## src/rtl/slide_engine_if.sv

```systemverilog
// Request/result bundle between a move-order source and the slide engine.
// No latency of its own; plain wires.
// No backpressure: start is a one-cycle request, results are pulses and held flags.
interface slide_engine_if;
  logic        start;
  logic [39:0] board_in;
  logic [33:0] ord_in;
  logic        busy;
  logic        done;
  logic        err;
  logic        hit;
  logic        wb_we;
  logic [3:0]  wb_dst;
  logic [39:0] wb_data;

  modport master (
    output start, board_in, ord_in,
    input  busy, done, err, hit, wb_we, wb_dst, wb_data
  );

  modport slave (
    input  start, board_in, ord_in,
    output busy, done, err, hit, wb_we, wb_dst, wb_data
  );
endinterface

```

## src/rtl/slide_engine.sv

```systemverilog
// 8-puzzle move executor: applies up to 15 blank moves, writes the board back, flags err/hit.
// Latency: d moves take d cycles, then one WRITE cycle and one DONE cycle.
// No backpressure: start is ignored while busy; the write port cannot stall.
module slide_engine #(
  parameter logic [3:0]  DST_REG = 4'd2,
  parameter logic [39:0] GOAL    = 40'h8123456780
) (
  input  logic          clk,
  input  logic          rst_n,
  slide_engine_if.slave bus
);

  typedef enum logic [1:0] {IDLE, RUN, WRITE, DONE} state_t;

  state_t      state_q, state_d;
  logic [39:0] board_q, board_d;
  logic [33:0] ord_q, ord_d;
  logic [3:0]  cnt_q, cnt_d;
  logic        err_q, err_d;
  logic        hit_q, hit_d;

  logic [3:0]  blank;
  logic [3:0]  depth;
  logic [3:0]  col;
  logic [1:0]  mv;
  logic        legal;
  logic [3:0]  nb;
  logic [3:0]  tile;
  logic [39:0] moved;

  assign blank = board_q[39:36];
  assign depth = ord_q[33:30];
  assign col   = blank % 4'd3;

  // Decode the current move and the blank's destination, then build the post-move board.
  always_comb begin
    mv    = 2'b00;
    legal = 1'b0;
    nb    = blank;
    tile  = 4'h0;
    moved = board_q;
    for (int k = 0; k < 15; k++) begin
      if (cnt_q == 4'(k)) mv = ord_q[29-2*k -: 2];
    end
    case (mv)
      2'b00: begin legal = (blank >= 4'd3);  nb = blank - 4'd3; end
      2'b01: begin legal = (blank <= 4'd5);  nb = blank + 4'd3; end
      2'b10: begin legal = (col != 4'd0);    nb = blank - 4'd1; end
      default: begin legal = (col != 4'd2);  nb = blank + 4'd1; end
    endcase
    for (int i = 0; i < 9; i++) begin
      if (nb == 4'(i)) tile = board_q[35-4*i -: 4];
    end
    moved[39:36] = nb;
    for (int i = 0; i < 9; i++) begin
      if (blank == 4'(i)) moved[35-4*i -: 4] = tile;
      if (nb == 4'(i))    moved[35-4*i -: 4] = 4'h0;
    end
  end

  // Next-state and datapath updates for the IDLE/RUN/WRITE/DONE sequence.
  always_comb begin
    state_d = state_q;
    board_d = board_q;
    ord_d   = ord_q;
    cnt_d   = cnt_q;
    err_d   = err_q;
    hit_d   = hit_q;
    case (state_q)
      IDLE: begin
        if (bus.start) begin
          board_d = bus.board_in;
          ord_d   = bus.ord_in;
          cnt_d   = 4'd0;
          err_d   = 1'b0;
          hit_d   = 1'b0;
          if (bus.board_in[39:36] > 4'd8) begin
            err_d   = 1'b1;
            state_d = DONE;
          end else if (bus.ord_in[33:30] == 4'd0) begin
            state_d = WRITE;
          end else begin
            state_d = RUN;
          end
        end
      end
      RUN: begin
        if (!legal) begin
          // Board is frozen at the last legal position; no write-back for this run.
          err_d   = 1'b1;
          state_d = DONE;
        end else begin
          board_d = moved;
          cnt_d   = cnt_q + 4'd1;
          if (({1'b0, cnt_q} + 5'd1) == {1'b0, depth}) state_d = WRITE;
        end
      end
      WRITE: begin
        hit_d   = (board_q == GOAL);
        state_d = DONE;
      end
      default: begin
        state_d = IDLE;
      end
    endcase
  end

  // State register with synchronous active-low reset.
  always_ff @(posedge clk) begin
    if (!rst_n) begin
      state_q <= IDLE;
      board_q <= '0;
      ord_q   <= '0;
      cnt_q   <= '0;
      err_q   <= 1'b0;
      hit_q   <= 1'b0;
    end else begin
      state_q <= state_d;
      board_q <= board_d;
      ord_q   <= ord_d;
      cnt_q   <= cnt_d;
      err_q   <= err_d;
      hit_q   <= hit_d;
    end
  end

  assign bus.busy    = (state_q != IDLE);
  assign bus.done    = (state_q == DONE);
  assign bus.wb_we   = (state_q == WRITE);
  assign bus.err     = err_q;
  assign bus.hit     = hit_q;
  assign bus.wb_dst  = DST_REG;
  assign bus.wb_data = board_q;

endmodule

```

## src/flat_wrapper.sv

```systemverilog
// flat-port wrapper written by rule: the top's interface ports become plain ports
module slide_engine_flat 
#(
  parameter logic [3:0]  DST_REG = 4'd2,
  parameter logic [39:0] GOAL    = 40'h8123456780
)
  (clk, rst_n, bus_start, bus_board_in, bus_ord_in, bus_busy, bus_done, bus_err, bus_hit, bus_wb_we, bus_wb_dst, bus_wb_data);
  slide_engine_if bus_i ();
  input  logic clk;
  input  logic rst_n;
  input wire logic [$bits(bus_i.start)-1:0] bus_start;
  input wire logic [$bits(bus_i.board_in)-1:0] bus_board_in;
  input wire logic [$bits(bus_i.ord_in)-1:0] bus_ord_in;
  output wire logic [$bits(bus_i.busy)-1:0] bus_busy;
  output wire logic [$bits(bus_i.done)-1:0] bus_done;
  output wire logic [$bits(bus_i.err)-1:0] bus_err;
  output wire logic [$bits(bus_i.hit)-1:0] bus_hit;
  output wire logic [$bits(bus_i.wb_we)-1:0] bus_wb_we;
  output wire logic [$bits(bus_i.wb_dst)-1:0] bus_wb_dst;
  output wire logic [$bits(bus_i.wb_data)-1:0] bus_wb_data;
  assign bus_i.start = bus_start;
  assign bus_i.board_in = bus_board_in;
  assign bus_i.ord_in = bus_ord_in;
  assign bus_busy = bus_i.busy;
  assign bus_done = bus_i.done;
  assign bus_err = bus_i.err;
  assign bus_hit = bus_i.hit;
  assign bus_wb_we = bus_i.wb_we;
  assign bus_wb_dst = bus_i.wb_dst;
  assign bus_wb_data = bus_i.wb_data;
  slide_engine #(.DST_REG(DST_REG), .GOAL(GOAL)) u_core (.clk(clk), .rst_n(rst_n), .bus(bus_i));
endmodule
```

## config.mk

```make
export PLATFORM = asap7
export DESIGN_NAME = slide_engine_flat
export DESIGN_NICKNAME = d
export VERILOG_FILES = /design/src/rtl/slide_engine_if.sv /design/src/rtl/slide_engine.sv /design/src/flat_wrapper.sv
export SDC_FILE = /design/constraint.sdc
export NUM_CORES = 1
export LEC_CHECK = 0
export ABC_AREA = 0
export BUFFER_PORTS_ARGS = -buffer_cell BUFx2_ASAP7_75t_R
export CAP_MARGIN = 30
export CORE_ASPECT_RATIO = 0.7
export CORE_MARGIN = 0.5
export CORE_UTILIZATION = 58
export CORNER = TC
export CTS_CLUSTER_SIZE = 12
export DETAILED_ROUTE_END_ITERATION = 8
export PLACE_DENSITY = 0.83
export SETUP_SLACK_MARGIN = 15.0
export SYNTH_ARGS = -nofsm -noshare
export SYNTH_HDL_FRONTEND = slang
export SYNTH_SLANG_ARGS = --single-unit
```

## constraint.sdc

```tcl
# times in ps, capacitances in fF
create_clock -name clk -period 610 [get_ports clk]
set_input_delay 91.5 -clock clk [delete_from_list [all_inputs] [get_ports clk]]
set_output_delay 91.5 -clock clk [all_outputs]
set_load 10 [all_outputs]
```

==> results of run 1 <==
==> metal layers <==
layer  wire [um]  up-vias  share of wire [%]
M1             -     3049                  -
M6             7        0               0.29
M2           876     4236                 36
M4           433      124                 18
M7             0        -                  0
M5            60        8                2.5
M3          1025      927                 43
==> area by class of cell <==
type | count | area [sq um] | share of cell area (%)
multi-input combinational | 572 | 61.64 | 59.64
sequential | 82 | 23.93 | 23.15
timing repair buffer | 138 | 10.31 | 9.973
inverter | 67 | 2.974 | 2.878
tap | 78 | 2.274 | 2.201
clock buffer | 14 | 1.910 | 1.848
tie | 4 | 0.1750 | 0.1693
clock inverter | 2 | 0.1458 | 0.1411
==> worst max-delay path: stages, from the launching register on <==
cell and delay [ps]:
DFFHQNx2 79, BUFx3 37, OR2x2 26, OA211x2 27
AO211x2 26, AND5x2 44, AND2x4 36, XNOR2x2 56
OR5x1 70, AOI21x1 38, BUFx3 37, OA21x2 26
OA211x2 26, AO211x2 27
==> cell families after synthesis <==
group	Yosys count
compound gates	298
xor+xnor	9
fa+ha+maj	1
buf+inv	129
flops	82
other cells	2
simple gates	264
==> final timing paths <==
kind | start | to | slack [ps] | cells after the start
setup reg to reg | u_core.cnt_q[1]$_SDFFE_PN0P_ | u_core.bus.wb_data[7]$_SDFFE_PN0P_ | 38 | 13
hold / removal | bus_ord_in[10] | u_core.ord_q[10]$_SDFFE_PN0P_ | 53 | 2
setup / recovery | u_core.cnt_q[1]$_SDFFE_PN0P_ | u_core.bus.wb_data[7]$_SDFFE_PN0P_ | 38 | 13
hold reg to reg | u_core.bus.hit$_SDFFE_PN0P_ | u_core.bus.hit$_SDFFE_PN0P_ | 76 | 2
==> cell usage after synthesis <==
| library cell | instances | area share [%] |
|---|---|---|
| AND2x2 | 44 | 4.1 |
| AND2x4 | 2 | 0.31 |
| AND3x1 | 28 | 2.6 |
| AND3x2 | 4 | 0.43 |
| AND4x1 | 30 | 3.3 |
| AND4x2 | 1 | 0.12 |
| AND5x1 | 9 | 1.1 |
| AND5x2 | 1 | 0.31 |
| AO211x2 | 18 | 4.5 |
| AO21x1 | 97 | 9.0 |
| AO221x1 | 20 | 3.1 |
| AO31x2 | 2 | 0.50 |
| AO32x1 | 3 | 0.37 |
| AOI211x1 | 5 | 0.93 |
| AOI21x1 | 11 | 1.4 |
| AOI22x1 | 1 | 0.16 |
| BUFx12f | 3 | 0.84 |
| BUFx2 | 51 | 4.0 |
| BUFx3 | 5 | 0.47 |
| BUFx6f | 3 | 0.47 |
| DFFHQNx1 | 82 | 25 |
| INVx1 | 64 | 3.0 |
| INVx2 | 3 | 0.19 |
| MAJx2 | 1 | 0.14 |
| NAND2x1 | 73 | 6.8 |
| NAND3x1 | 1 | 0.17 |
| NOR2x1 | 22 | 2.0 |
| NOR3x1 | 2 | 0.34 |
| NOR3x2 | 1 | 0.31 |
| OA211x2 | 83 | 10 |
| OA21x2 | 37 | 4.0 |
| OA221x2 | 3 | 0.74 |
| OA22x2 | 5 | 0.78 |
| OA33x2 | 1 | 0.16 |
| OAI21x1 | 8 | 0.99 |
| OAI22x1 | 4 | 0.62 |
| OR2x2 | 8 | 0.74 |
| OR3x1 | 28 | 2.6 |
| OR4x1 | 9 | 0.98 |
| OR5x1 | 1 | 0.12 |
| TIEHIx1 | 1 | 0.047 |
| TIELOx1 | 1 | 0.047 |
| XNOR2x2 | 9 | 1.5 |
==> sequential cells by signal, indices dropped and copies added (netlist names) <==
name and flops:
u_core.bus.err 1, u_core.cnt_q 4, u_core.ord_q 34, u_core.state_q 2
u_core.bus.wb_data 40, u_core.bus.hit 1
==> stage by stage <==
step / hold WS (ps) / setup slack [ps]
2_1_floorplan: 73.71 / 103.1
3_3_place_gp: 76.86 / 23.38
3_5_place_dp: 76.71 / 9.494
4_1_cts: 52.61 / 35.90
5_1_grt: 49.10 / 26.01
6_report: 52.87 / 37.50
==> cell usage in the layout, fill, tap and decap left out, types with 2 or more instances in the layout <==
| master | instances |
|---|---|
| AO221x1 | 20 |
| BUFx2 | 121 |
| AOI21x1 | 11 |
| INVx1 | 64 |
| XNOR2x2 | 9 |
| INVx2 | 3 |
| OA211x2 | 83 |
| TIELOx1 | 3 |
| NAND2x1 | 73 |
| AND2x4 | 2 |
| OAI22x1 | 4 |
| OA21x2 | 37 |
| OR2x2 | 8 |
| BUFx4 | 9 |
| BUFx4f | 3 |
| OAI21x1 | 8 |
| OA221x2 | 3 |
| AND4x1 | 30 |
| OA22x2 | 5 |
| OR4x1 | 9 |
| AND3x1 | 28 |
| AO211x2 | 18 |
| NOR3x1 | 2 |
| AND2x2 | 44 |
| AND3x2 | 4 |
| AO32x1 | 3 |
| AND5x1 | 9 |
| DFFHQNx1 | 81 |
| BUFx3 | 17 |
| NOR2x1 | 22 |
| AO21x1 | 96 |
| INVx3 | 2 |
| AO31x2 | 2 |
| AOI211x1 | 5 |
| OR3x1 | 28 |
==> power groups by stage <==
stage	clock (mW)	combinational, mW	sequential, mW
finish	0.118	1.05	0.307
global route	0.123	1.07	0.310
CTS	0.118	1.03	0.306
detailed placement	0	1.02	0.313
global placement	0	1.01	0.313
floorplan	0	0.922	0.299
==> timing repair <==
item / in CTS / in global routing
endpoints found under the setup margin: 16 / 1
resized for setup: 1 / 1
hold buffers: 0 / 0
setup buffers: 1 / 0
pin swaps: 1 / 0
hold endpoints to repair: 0 / 0
==> impl_metrics.toml, run 1 <==
[sta]
drv_slew = 0
timing.fmax_ghz = 1.747
setup_viol = 0
rsz0062_at_grt = "no"
hold_viol_final = 0
relSlewSlack_pct = 28.18
layout_min_cycle_time_ps = 572.5
worst_slew_pin_slew_ps = 229.8
fin_skew_ps = 4.903
tns_ps = 0
period_share_pct = 93.85

[cts]
clk_latency_ps = 68
cts_tree = "done"
htreeDepth = 3
cts_inserted_buffers = 9
numClockSinks = 82
root_buffer = "BUFx4"
clk_path_buf_depth = 2
cts.clk_slew.worst_paths_ps = 26

[routing]
routed_via_density = 8.719
routed_wl_um = 2404
first_pass_iters = 4
drtIter0Drc = 333
vias = 8344
ant_nets = 0
wl_per_cell_um = 2.512
post-route-drc-count = 0

[layout]
syn2layout_area_growth_pct = 9.975
stdcell_count = 957
final_core_utilization_pct = 64.69
drive_above_1_share_pct = 43.12
antennaDiodeCount = 0
nNetsFinal = 951
fillCellCount = 867
final_area_sq_um = 103.4

[global_route]
grt_use_m2_pct = 39.61
grt-busiest-layer = "M2"
grt_max_degree = 66
grt.overflow.total = 0
first_global_vias = 7414
grt_pass1_wl_um = 3695
grt.total_usage_pct = 15.28
globalRoutem4Util_pct = 6.078
m3_usage_pct = 26.61

[synth]
synth.distinct_cells = 43
synth_compound_area_share_pct = 37.53
synthAdderAreaFrac_pct = 0.1396
yosysWarnings = 1
synth_cells = 785
synth_xor_area_share_pct = 1.536
synth_comb_area_leader = "compound AO/OA/AOI/OAI gates"
syn_avg_cell_area_sq_um = 0.1197
ys_ff_latch = 82
netlist_area_sq_um = 93.98
ys_seq_area_share_pct = 25.44
synthSimpleGateAreaFrac_pct = 26.37

[pwr]
pwr-share-seq_pct = 20.9
power.density_nw_per_um2 = 14230
p_sw_uw = 737.1
swShare_pct = 50.11
p_leak_nw = 92.91
power_frac_clock_pct = 8.0
vdd_drop_max_mv = 5.141
pwr-share-comb_pct = 71.1
power_mw = 1.471
intPower_uw = 733.7

[setup_path]
end_kind = "flop"
crit_path_start_kind = "flop"
worstPathArrival_ps = 628
crit_required_ps = 665
path_max_fanout = 13
crit_type = "flop to flop"

[floorplan]
dieArea_sq_um = 188.9
io_pins = 126
num_rows = 39
core_sq_um = 159.8
start_util_pct = 58.82
fp.dieW_um = 16.21
die_y_um = 11.65

[place]
placed_area_sq_um = 101.2
place.gp.congestion = 0.6386
dp_hpwl_um = 1820
port_buffers = 121
placed_cells = 940

[flow_run]
cap_violations = 0

[outcome]
outcome = "finished clean"

[worst_hold_path]
worstHoldPathType = "primary input to flop"
Note: power is estimated with default switching activity, not from simulation.
==> run 2: changes to the inputs <==
--- a/config.mk
+++ b/config.mk
@@ -14,7 +14,7 @@
 export CORNER = TC
 export CTS_CLUSTER_SIZE = 12
 export DETAILED_ROUTE_END_ITERATION = 8
-export PLACE_DENSITY = 0.83
+export PLACE_DENSITY_LB_ADDON = 0.3
 export SETUP_SLACK_MARGIN = 15.0
 export SYNTH_ARGS = -nofsm -noshare
 export SYNTH_HDL_FRONTEND = slang
==> run 2 against run 1 <==
  * Sequential power rose by 2%
  * Critical path depth did not move
  * Cell area fell by 0.51%
  * Utilization fell by 0.33 points
  * Register-to-register slack got worse by 9.8 ps
  * Fmax fell by 1.7%
  * Total power fell by 1.5%
  * Die area did not move
  * Worst setup slack got worse by 9.8 ps
  * Critical path type unchanged
  * Worst hold slack improved by 0.49 ps
  * Highest routed layer unchanged
  * Via count fell by 0.71%
==> impl_metrics.toml, run 2 (synthesized netlist as in run 1, its figures left out) <==
[outcome]
outcome = "finished clean"

[cts]
cts_inserted_buffers = 9
numClockSinks = 82
clk_path_buf_depth = 2
cts_tree = "done"
root_buffer = "BUFx4"
htreeDepth = 3
clk_latency_ps = 66
cts.clk_slew.worst_paths_ps = 27
postCtsHoldBufs = 0

[pwr]
vdd_drop_max_mv = 4.927
p_leak_nw = 92.17
power.density_nw_per_um2 = 14090

[sta]
timing.fmax_ghz = 1.717
relSlewSlack_pct = 30.21
layout_min_cycle_time_ps = 582.3
drv_slew = 0
fin_skew_ps = 4.435
fin_ws_ps = 27.67
fin_worst_hold_slack_ps = 53.36
worst_slew_pin_slew_ps = 223.3
period_share_pct = 95.46
rsz0062_at_grt = "no"
hold_viol_final = 0
tns_ps = 0
setup_viol = 0

[floorplan]
io_pins = 126
fp.dieW_um = 16.21
dieArea_sq_um = 188.9
core_sq_um = 159.8
num_rows = 39
start_util_pct = 58.82
die_y_um = 11.65

[layout]
antennaDiodeCount = 0
largest_reg_flops = 40
nNetsFinal = 951
final_area_sq_um = 102.8
final_core_utilization_pct = 64.36
final_cell_mix = "BUFx2 (122), AO21x1 (96), OA211x2 (83)"
fillCellCount = 864
syn2layout_area_growth_pct = 9.417
drive_above_1_share_pct = 43.10
final_common_cell = "BUFx2"

[place]
dpl_worst_slack_ps = 19.64
port_buffers = 121
place.gp.congestion = 0.6447
placed_area_sq_um = 101.3
dp_hpwl_um = 1832

[routing]
first_pass_iters = 4
routed_wl_um = 2418
vias = 8285
post-route-drc-count = 0
routed_via_density = 8.675
m2Wirelength_um = 905
wl_m4_um = 408
drtIter0Drc = 333
ant_nets = 0
wl_per_cell_um = 2.532
wl_m3_um = 1039

[setup_path]
crit_buf_inv = 2
r2r_setup_slack_ps = 28
cp_top_family = "simple AND/OR/NAND/NOR gates"
slowest_stage = "DFFHQNx1"
crit_path_start_kind = "flop"
end_kind = "flop"
r2r_cells = 13
crit_required_ps = 663
max_stage_delay_ps = 69
cp_common_cell = "BUFx3"
crit_type = "flop to flop"
path_max_fanout = 13
r2r_start = "u_core.cnt_q[1]$_SDFFE_PN0P_"
cp_cell_sequence = "BUFx3 -> OR2x2 -> OA211x2 -> AO211x2 -> AND5x2 -> AND2x4 -> XNOR2x2 -> OR5x1 -> BUFx3 -> AO221x1 -> NAND2x1 -> AND4x1 -> AO21x1"
worstPathArrival_ps = 636
rr_endpoint = "u_core.bus.wb_data[32]$_SDFFE_PN0P_"

[worst_hold_path]
hold_path.startpoint = "bus_ord_in[1]"
holdPathEnd = "u_core.ord_q[1]$_SDFFE_PN0P_"
worstHoldPathType = "primary input to flop"
hold-path-cell-count = 2

[global_route]
grt_pass1_wl_um = 3706
grt_max_degree = 68
grt.total_usage_pct = 15.29
grt.overflow.total = 0
first_global_vias = 7363

[flow_run]
cap_violations = 0
run 2: cell count changes in the layout (fill, tap and decap cells not counted), sizes merged:
cell / delta
BUF: -2
run 2: metrics by stage:
stage          instances  power, mW
2_1_floorplan        787      1.221
6_report             955      1.449
3_3_place_gp         941      1.325
3_5_place_dp         941      1.340
5_1_grt              955      1.484
4_1_cts              955      1.430
run 2: final cells by class:
type,instances,area [sq um],area share (%)
repair buffers,138,10.37,10.08
tie cells,4,0.1750,0.1701
clock inverters,2,0.1458,0.1418
well taps,78,2.274,2.212
multi-input cells,572,61.64,59.95
flip-flops and latches,82,23.94,23.28
inverters,67,2.974,2.892
clock buffers,12,1.312,1.276
run 2: how the worst max path moves through the flow:
stage                                          end  slack (ps)  cells past startpoint                    startpoint
3_3_place_gp   u_core.bus.wb_data[27]$_SDFFE_PN0P_          34                     11  u_core.cnt_q[0]$_SDFFE_PN0P_
5_1_grt        u_core.bus.wb_data[32]$_SDFFE_PN0P_          20                     13  u_core.cnt_q[1]$_SDFFE_PN0P_
2_1_floorplan  u_core.bus.wb_data[24]$_SDFFE_PN0P_         103                     14  u_core.cnt_q[1]$_SDFFE_PN0P_
6_report       u_core.bus.wb_data[32]$_SDFFE_PN0P_          28                     13  u_core.cnt_q[1]$_SDFFE_PN0P_
3_5_place_dp   u_core.bus.wb_data[26]$_SDFFE_PN0P_          20                     11  u_core.cnt_q[0]$_SDFFE_PN0P_
4_1_cts        u_core.bus.wb_data[26]$_SDFFE_PN0P_          20                     11  u_core.cnt_q[0]$_SDFFE_PN0P_
run 2: what timing repair did:
action,4_1_cts,5_1_grt
setup endpoints to repair,0,25
setup buffers,0,0
endpoints found under the hold margin,0,0
resized for setup,0,3
run 2: worst register-to-register path, stage by stage, from the launching register on:
cell and delay (ps):
DFFHQNx1 69, BUFx3 39, OR2x2 31, OA211x2 26, AO211x2 26, AND5x2 45, AND2x4 39, XNOR2x2 56
OR5x1 63, BUFx3 34, AO221x1 59, NAND2x1 27, AND4x1 33, AO21x1 22
run 2: metal layers:
metal	track usage (%)	share of wire, %
M2	39.74	37
M4	6.099	17
M7	0	0
M3	26.66	43
M5	2.750	2.4
M6	0	0.25
run 2: where the power goes:
part | internal [mW] | total [mW] | switching, mW
Clock | 0.0394 | 0.0944 | 0.0550
Combinational | 0.415 | 1.04 | 0.626
Sequential | 0.259 | 0.313 | 0.0534
==> run 3: changes to the inputs <==
--- a/config.mk
+++ b/config.mk
@@ -8,12 +8,13 @@
 export ABC_AREA = 0
 export BUFFER_PORTS_ARGS = -buffer_cell BUFx2_ASAP7_75t_R
 export CAP_MARGIN = 30
-export CORE_ASPECT_RATIO = 0.7
+export CORE_ASPECT_RATIO = 0.5
 export CORE_MARGIN = 0.5
 export CORE_UTILIZATION = 58
 export CORNER = TC
 export CTS_CLUSTER_SIZE = 12
 export DETAILED_ROUTE_END_ITERATION = 8
+export GPL_ROUTABILITY_DRIVEN = 1
 export PLACE_DENSITY_LB_ADDON = 0.3
 export SETUP_SLACK_MARGIN = 15.0
 export SYNTH_ARGS = -nofsm -noshare
==> run 3 against run 2 <==
  * Utilization grew 0.14 points
  * Non-clock buffer count did not move
  * Critical path depth unchanged
  * First-iteration DRC count shrank 19%
  * Fmax rose by 1.1%
  * Combinational power hardly changed
  * Count of clock-buffer cells in the layout shrank 3
  * Via count is 3.6% lower
  * Flip-flop and latch count stayed put
  * Cell area up 0.18%
  * Cell count shrank 1.0%
==> impl_metrics.toml, run 3 (synthesized netlist as in run 1, its figures left out) <==
[sta]
rsz0062_at_grt = "no"
timing.fmax_ghz = 1.736
drv_slew = 0
period_share_pct = 94.44
fin_ws_ps = 33.89
tns_ps = 0
fin_skew_ps = 5.263
worst_slew_pin_slew_ps = 210.2
relSlewSlack_pct = 34.30
hold_viol_final = 0
setup_viol = 0
fin_worst_hold_slack_ps = 50.36
layout_min_cycle_time_ps = 576.1

[pwr]
vdd_drop_max_mv = 3.659
power.density_nw_per_um2 = 13950
power_mw = 1.437
p_leak_nw = 92.26

[cts]
htreeDepth = 3
clk_latency_ps = 69
postCtsHoldBufs = 0
cts.clk_slew.worst_paths_ps = 31
clk_path_buf_depth = 2
numClockSinks = 82
cts_inserted_buffers = 9
postCtsSetupBuffers = 0
cts_tree = "done"
cts_resized = 0
root_buffer = "BUFx4"

[setup_path]
worstPathArrival_ps = 632
rr_endpoint = "u_core.bus.wb_data[13]$_SDFFE_PN0P_"
r2r_setup_slack_ps = 34
crit_path_start_kind = "flop"
r2r_start = "u_core.cnt_q[1]$_SDFFE_PN0P_"
path_max_fanout = 16
end_kind = "flop"
r2r_cells = 13
crit_required_ps = 666
crit_type = "flop to flop"

[global_route]
first_global_vias = 7216
grt.overflow.total = 0
grt_pass1_wl_um = 3584
grt.total_usage_pct = 14.80
grt_max_degree = 65

[layout]
antennaDiodeCount = 0
final_cell_mix = "BUFx2 (121), AO21x1 (97), OA211x2 (83)"
seq_area_sq_um = 23.94
multi_input_area_sq_um = 61.63
nNetsFinal = 951
fillCellCount = 883
final_core_utilization_pct = 64.49
drive_above_1_share_pct = 43.12
syn2layout_area_growth_pct = 9.618
largest_reg_flops = 40
final_common_cell = "BUFx2"

[routing]
routed_via_density = 8.451
first_pass_iters = 6
vias = 7986
wl_per_cell_um = 2.433
ant_nets = 0
m2Wirelength_um = 875
drtIter0Drc = 269
routed_wl_um = 2299
post-route-drc-count = 0
wl_m4_um = 300
wl_m3_um = 1077

[worst_hold_path]
worstHoldPathType = "primary input to flop"
hold-path-cell-count = 2
hold_path.startpoint = "bus_ord_in[14]"
holdPathEnd = "u_core.ord_q[14]$_SDFFE_PN0P_"

[floorplan]
io_pins = 126
start_util_pct = 58.84
fp.dieW_um = 19.00
num_rows = 33
die_y_um = 10.00
core_sq_um = 159.7
dieArea_sq_um = 190.0

[place]
dpl_worst_slack_ps = 25.68
place.gp.congestion = 0.6253
port_buffers = 121
dp_hpwl_um = 1731

[flow_run]
cap_violations = 0

[outcome]
outcome = "finished clean"
run 3: through the flow:
stage	std cells	area [sq um]
2_1_floorplan	787	94.07
3_3_place_gp	929	100.9
3_5_place_dp	929	100.9
4_1_cts	945	103.0
5_1_grt	945	103.0
6_report	945	103.0
run 3: where the power goes:
part	internal, mW	total [mW]	switching [mW]	leakage, nW
combinational	0.414	1.03	0.613	71.8
sequential	0.259	0.308	0.0489	18.5
clock	0.0342	0.102	0.0674	1.98
run 3: routing by layer:
metal	vias to the layer above	part of all wire, %	global-route usage (%)
M1	3049	-	-
M2	4186	38	35.61
M3	660	47	28.88
M4	89	13	4.654
M5	2	2.0	2.626
M6	0	0	0
M7	-	0	0
run 3: final cells by class:
type / count / share of cell area (%)
flip-flops and latches: 82 / 23.24
repair buffers: 138 / 10.01
tie cells: 4 / 0.1698
multi-input cells: 572 / 59.82
inverters: 67 / 2.887
clock buffers: 9 / 0.8916
well taps: 66 / 1.868
clock inverters: 7 / 1.118
run 3: how the worst max path moves through the flow:
stage | startpoint | end | slack (ps)
final | u_core.cnt_q[1]$_SDFFE_PN0P_ | u_core.bus.wb_data[13]$_SDFFE_PN0P_ | 34
after global routing | u_core.cnt_q[1]$_SDFFE_PN0P_ | u_core.bus.wb_data[13]$_SDFFE_PN0P_ | 17
after CTS | u_core.cnt_q[0]$_SDFFE_PN0P_ | u_core.bus.wb_data[33]$_SDFFE_PN0P_ | 27
after detailed placement | u_core.cnt_q[0]$_SDFFE_PN0P_ | u_core.bus.wb_data[33]$_SDFFE_PN0P_ | 26
after global placement | u_core.cnt_q[0]$_SDFFE_PN0P_ | u_core.bus.wb_data[35]$_SDFFE_PN0P_ | 40
after floorplan | u_core.cnt_q[1]$_SDFFE_PN0P_ | u_core.bus.wb_data[24]$_SDFFE_PN0P_ | 103
run 3: critical path, cell delays in order, from the launching register on:
cell and delay [ps]:
DFFHQNx1 59, BUFx3 39, NOR3x1 35, NAND2x1 23, OR2x2 24, AND5x2 48
AND2x4 37, XNOR2x2 55, OR5x1 69, BUFx3 37, AO221x1 56, NAND2x1 24
AND4x1 32, AO21x1 20
